**config.mk**
```make
export PLATFORM = asap7
export DESIGN_NAME = seq_alu
export DESIGN_NICKNAME = d
export VERILOG_FILES = /design/src/rtl/seq_alu.sv
export SDC_FILE = /design/constraint.sdc
export NUM_CORES = 1
export LEC_CHECK = 0
export BUFFER_PORTS_ARGS = -buffer_cell BUFx4_ASAP7_75t_R
export CAP_MARGIN = 0
export CELL_PAD_IN_SITES_DETAIL_PLACEMENT = 2
export CELL_PAD_IN_SITES_GLOBAL_PLACEMENT = 2
export CORE_MARGIN = 1
export CORE_UTILIZATION = 45
export CORNER = WC
export DETAILED_ROUTE_END_ITERATION = 8
export GPL_ROUTABILITY_DRIVEN = 0
export PLACE_DENSITY_LB_ADDON = 0.2
export SLEW_MARGIN = 10
export SYNTH_ARGS = -nofsm -noshare
export SYNTH_HDL_FRONTEND = slang
export SYNTH_SLANG_ARGS = --single-unit
```
**constraint.sdc**
```tcl
# times in ps, capacitances in fF
create_clock -name clk -period 2490 [get_ports clk]
set_input_delay 249 -clock clk [delete_from_list [all_inputs] [get_ports clk]]
set_output_delay 249 -clock clk [all_outputs]
set_load 10 [all_outputs]
```
**src/rtl/seq_alu.sv**
```systemverilog
// seq_alu: WIDTH-bit ALU with valid/ready handshakes on both sides and a
// multi-cycle shift-add unsigned multiplier. One operation in flight at a time.
// Optional build macro SEQ_ALU_EARLY_TERM_EN: the multiplier finishes as soon as
// the remaining multiplier bits are all zero.

module seq_alu #(
  parameter int unsigned WIDTH = 32,
  parameter int unsigned CNT_W = 6
) (
  input  logic             clk,
  input  logic             rst,
  input  logic             in_valid,
  output logic             in_ready,
  input  logic [WIDTH-1:0] a,
  input  logic [WIDTH-1:0] b,
  input  logic [3:0]       alu_ctl,
  output logic             out_valid,
  input  logic             out_ready,
  output logic [WIDTH-1:0] result,
  output logic             zero,
  output logic             overflow
);

  typedef enum logic [1:0] {StIdle, StMul, StDone} state_e;

  localparam logic [3:0] OpAnd = 4'b0000;
  localparam logic [3:0] OpOr  = 4'b0001;
  localparam logic [3:0] OpAdd = 4'b0010;
  localparam logic [3:0] OpSub = 4'b0110;
  localparam logic [3:0] OpSlt = 4'b0111;
  localparam logic [3:0] OpNor = 4'b1100;
  localparam logic [3:0] OpMul = 4'b1000;

  localparam logic [CNT_W-1:0] CntLast = CNT_W'(WIDTH - 1);

  state_e state_q, state_d;

  logic [WIDTH-1:0]   result_q;
  logic               ovf_q;
  logic [2*WIDTH-1:0] acc_q;
  logic [2*WIDTH-1:0] mcand_q;
  logic [WIDTH-1:0]   mplier_q;
  logic [CNT_W-1:0]   cnt_q;

  logic               accept;
  logic               sub_op;
  logic [WIDTH-1:0]   b_eff;
  logic [WIDTH-1:0]   sum;
  logic               add_ovf;
  logic [WIDTH-1:0]   alu_res;
  logic               alu_ovf;
  logic [2*WIDTH-1:0] acc_nxt;
  logic               mul_last;

  assign accept = in_valid && (state_q == StIdle);

  // Single-cycle datapath: shared adder for ADD/SUB/SLT plus logic ops.
  always_comb begin
    sub_op  = (alu_ctl == OpSub) || (alu_ctl == OpSlt);
    b_eff   = sub_op ? ~b : b;
    sum     = a + b_eff + WIDTH'(sub_op);
    add_ovf = (a[WIDTH-1] == b_eff[WIDTH-1]) && (sum[WIDTH-1] != a[WIDTH-1]);
    alu_res = '0;
    alu_ovf = 1'b0;
    case (alu_ctl)
      OpAnd: alu_res = a & b;
      OpOr:  alu_res = a | b;
      OpNor: alu_res = ~(a | b);
      OpAdd, OpSub: begin
        alu_res = sum;
        alu_ovf = add_ovf;
      end
      OpSlt: alu_res = {{(WIDTH-1){1'b0}}, sum[WIDTH-1] ^ add_ovf};
      default: ;
    endcase
  end

  // Multiplier step: conditional add of the shifted multiplicand; flags the final step.
  always_comb begin
    acc_nxt = acc_q + (mplier_q[0] ? mcand_q : '0);
`ifdef SEQ_ALU_EARLY_TERM_EN
    mul_last = (cnt_q == CntLast) || (mplier_q[WIDTH-1:1] == '0);
`else
    mul_last = (cnt_q == CntLast);
`endif
  end

  // State register.
  always_ff @(posedge clk or posedge rst) begin
    if (rst) begin
      state_q <= StIdle;
    end else begin
      state_q <= state_d;
    end
  end

  // Next-state logic; DONE returns to IDLE only, so no accept on the handoff edge.
  always_comb begin
    state_d = state_q;
    unique case (state_q)
      StIdle: if (in_valid) state_d = (alu_ctl == OpMul) ? StMul : StDone;
      StMul:  if (mul_last) state_d = StDone;
      StDone: if (out_ready) state_d = StIdle;
      default: state_d = StIdle;
    endcase
  end

  // Output logic: handshakes decoded from state, flags from the registered result.
  always_comb begin
    in_ready  = (state_q == StIdle);
    out_valid = (state_q == StDone);
    result    = result_q;
    overflow  = ovf_q;
    zero      = (result_q == '0);
  end

  // Datapath registers: capture on accept, iterate in MUL, hold otherwise.
  always_ff @(posedge clk or posedge rst) begin
    if (rst) begin
      result_q <= '0;
      ovf_q    <= 1'b0;
      acc_q    <= '0;
      mcand_q  <= '0;
      mplier_q <= '0;
      cnt_q    <= '0;
    end else if (accept) begin
      if (alu_ctl == OpMul) begin
        acc_q    <= '0;
        mcand_q  <= {{WIDTH{1'b0}}, a};
        mplier_q <= b;
        cnt_q    <= '0;
      end else begin
        result_q <= alu_res;
        ovf_q    <= alu_ovf;
      end
    end else if (state_q == StMul) begin
      acc_q    <= acc_nxt;
      mcand_q  <= mcand_q << 1;
      mplier_q <= mplier_q >> 1;
      cnt_q    <= cnt_q + CNT_W'(1);
      if (mul_last) begin
        result_q <= acc_nxt[WIDTH-1:0];
        ovf_q    <= |acc_nxt[2*WIDTH-1:WIDTH];
      end
    end
  end

endmodule

```
==> results.sh <==
export IMPL_status="finished, final reports clean"
export IMPL_hpwl_um=7621
export IMPL_rows=102
export IMPL_clk_latency_ps=127
export IMPL_grt_pass1_vias=25580
export IMPL_slew_headroom=0.1560
export IMPL_r2r_end="overflow"
export IMPL_fin_skew_ps=12.14
export IMPL_syn_avg_cell_area_um2=0.1230
export IMPL_yosysMostFrequentCell="BUFx2"
export IMPL_powerDensity_nw_per_um2=1959
export IMPL_cp_cell_sequence="BUFx5 -> BUFx5 -> BUFx5 -> AOI21x1 -> OR3x1 -> AO33x2 -> OR5x1 -> OR4x1 -> AO21x1 -> OA211x2 -> XOR2x2 -> AND4x1 -> AND4x1 -> AND4x1 -> AOI221x1"
export IMPL_end_kind="flop"
export IMPL_slowest_delay_ps=134
export IMPL_final_cells=3118
export IMPL_ys_async_sr_fraction=1.000
export IMPL_dp_cells=3088
export IMPL_hold_viol=0
export IMPL_area_growth_pct=3.630
export IMPL_period_share=0.4931
export IMPL_ctsResizeCount=0
export IMPL_ys_top_cells_by_count="BUFx2 (301), AO21x1 (245), INVx1 (226)"
export IMPL_final_nets=2927
export IMPL_worst_path_buf_inv=3
export IMPL_avgRoutedWirePerCell_um=3.199
export IMPL_cts_setup_buffers=0
export IMPL_cts_buffer_depth=3
export IMPL_antenna_left=0
export IMPL_critPathSlowestCell="BUFx5"
export IMPL_drc=0
export IMPL_rsz0062_at_grt="false"
export IMPL_die_x_um=29.74
export IMPL_start_util=0.4538
export IMPL_cp_num_cells=15
export IMPL_cp_start_kind="flop"
export IMPL_die_h_um=29.74
export IMPL_antenna_diode_count=0
export IMPL_wl_um=9974
export IMPL_grt_first_pass_wirelength_um=14870
export IMPL_fmax_mhz=814.4
export IMPL_finalPower_mw=0.7030
export IMPL_io_pins=108
export IMPL_drtPass1Iterations=4
export IMPL_finalSetupViolCount=0
export IMPL_yosys_warnings=1
export IMPL_cts_made_buffers=17
export IMPL_grt_max_degree=79
export IMPL_maxCapViolations=0
export IMPL_cp_max_fo=73
export IMPL_yosysUniqueCellTypes=43
export IMPL_required_ps=2595
export IMPL_synthFlopType="DFFASRHQNx1"
export IMPL_coreArea_um2=762.9
export IMPL_cts_tree="built"
export IMPL_timing_rr_start="mplier_q[0]"
export IMPL_worst_slew_pin_transition_ps=270.1
export IMPL_cpLargestDelayFamily="simple AND/OR/NAND/NOR gates"
export IMPL_drt_iter0_drc=800
export IMPL_yosys_area_top_type_share=0.2201
export IMPL_rr_worst_depth=15
export IMPL_critPathKind="flop to flop"
export IMPL_dieArea_um2=884.3
export IMPL_drive_gt1_frac=0.3672
export IMPL_netlist_instances=2814
export IMPL_hold_buffers=0
export IMPL_htreeDepth=1
export IMPL_p_leak_nw=3834
export IMPL_peakVddDrop_uv=604.6
export IMPL_setup_worst_path_start="mplier_q[0]"
export IMPL_grt_use_total=0.1306
export IMPL_crit_path_end="overflow"
export IMPL_synth_cell_area_um2=346.2
export IMPL_cts_clk_slew_worst_paths_ps=21
export IMPL_final_setup_tns_ps=0
export IMPL_rrSetupSlack_ps=1262
export IMPL_ys_seq_area_frac=0.2201
export IMPL_maxSlewViolCount=0
export IMPL_synth_seq_cells=201
export IMPL_hold_depth=1
export IMPL_synthTopCellsByArea="DFFASRHQNx1 (22%), XNOR2x2 (9.7%), BUFx2 (6.3%), AO21x1 (6.2%), AOI21x1 (4.0%)"
export IMPL_hp_class="flop to flop"
export IMPL_dr_total_vias=27610
export IMPL_synth_area_leader_cell="DFFASRHQNx1"
export IMPL_arrival_ps=1333
export IMPL_cts_root_buf="BUFx8"
export IMPL_vias_per_cell=8.854
export IMPL_min_period_ps=1228
export IMPL_cts_sinks=201
export IMPL_portBuffers=107
export IMPL_overflow=0
-- flip-flops by register name, indices dropped and copies added (netlist names) --
name      flops
state_q       2
result       32
acc_q        64
overflow      1
cnt_q         6
mplier_q     32
mcand_q      64
-- metal layers --
layer | vias up | global-route usage | share of wire | wire length, um
M2 | 16200 | 0.3036 | 0.38 | 3837
M7 | - | 0 | 0 | 0
M1 | 9968 | - | - | -
M3 | 1305 | 0.2932 | 0.53 | 5305
M5 | 2 | 0.01555 | 0.017 | 169
M6 | 2 | 0 | 0 | 0
M4 | 133 | 0.01558 | 0.066 | 661
-- where the power goes --
group	leakage [nW]	switching [mW]	total, mW	internal (mW)
sequential	472	0.0538	0.164	0.110
clock	128	0.0319	0.0689	0.0369
combinational	3230	0.232	0.470	0.235
total	3830	0.318	0.703	0.381
-- stage by stage --
| step | cell area (um^2) | setup WS, ps | hold slack [ps] | util |
|---|---|---|---|---|
| after floorplan | 355.0 | 1270 | 79.15 | - |
| after global placement | 352.2 | 1208 | 81.65 | 0.4616 |
| after detailed placement | 352.2 | 1190 | 83.74 | 0.4616 |
| after CTS | 358.5 | 1296 | 83.59 | 0.4699 |
| after global routing | 358.8 | 1239 | 85.96 | 0.4703 |
| final | 358.8 | 1262 | 82.64 | 0.4703 |
-- worst min-delay path by stage --
stage                           start          end  slack, ps
after floorplan           mplier_q[1]  mplier_q[1]         79
after global placement    mplier_q[2]  mplier_q[2]         82
after detailed placement  mplier_q[3]  mplier_q[3]         84
after CTS                 mplier_q[3]  mplier_q[3]         84
after global routing      mplier_q[3]  mplier_q[3]         86
final                     mplier_q[3]  mplier_q[3]         83
-- cells in the final DEF (no fill, tap or decap), types with 6 or more instances in the layout --
cell         synthesis  final
AO21x1             245    245
OR2x2              148    148
DFFASRHQNx1        201    201
AO31x2              15     15
TIEHIx1              1    201
OA21x2             108    108
INVx1              226    224
XNOR2x2            209    209
OA31x2              16     16
BUFx2              301     12
BUFx3                9      6
AO32x1              91     91
OR5x1               38     38
AOI21x1            120    120
OAI21x1             52     52
BUFx4                0    107
AO211x2             15     15
AO221x1             67     67
NAND3x1             15     15
AO33x2              24     24
AOI211x1             7      7
AND3x1              52     52
NOR2x1              93     93
MAJx2               41     41
XOR2x2              57     57
BUFx16f              0     14
AND5x1               7      7
OR3x1              116    116
AND4x1              62     62
AO22x1               7      7
OA22x2               7      7
BUFx5                0      9
OAI22x1             42     42
OA211x2            104    104
AND2x2             135    135
NAND2x1             89     89
OR4x1               73     73
-- area by class of cell --
class                           instances  area, um^2
Clock inverter                          7      0.9040
Tie cell                              201       8.792
Timing Repair Buffer                  135       13.73
Inverter                              226       9.944
Tap cell                              256       7.465
Fill cell                            5043       404.1
Clock buffer                           21       5.438
Sequential cell                       201       76.20
Multi-Input combinational cell       2071       236.3
-- kinds of logic after synthesis --
| group | after synthesis | share of synthesized area |
|---|---|---|
| AND/OR/NAND/NOR | 830 | 0.2228 |
| XOR/XNOR | 266 | 0.1232 |
| AO/OA/AOI/OAI | 932 | 0.3198 |
| buffers and inverters | 541 | 0.09724 |
| other | 1 | 0.0001263 |
| flip-flops | 201 | 0.2201 |
| adder cells (fa/ha/maj) | 43 | 0.01672 |
(Power assumes the default switching activity.)
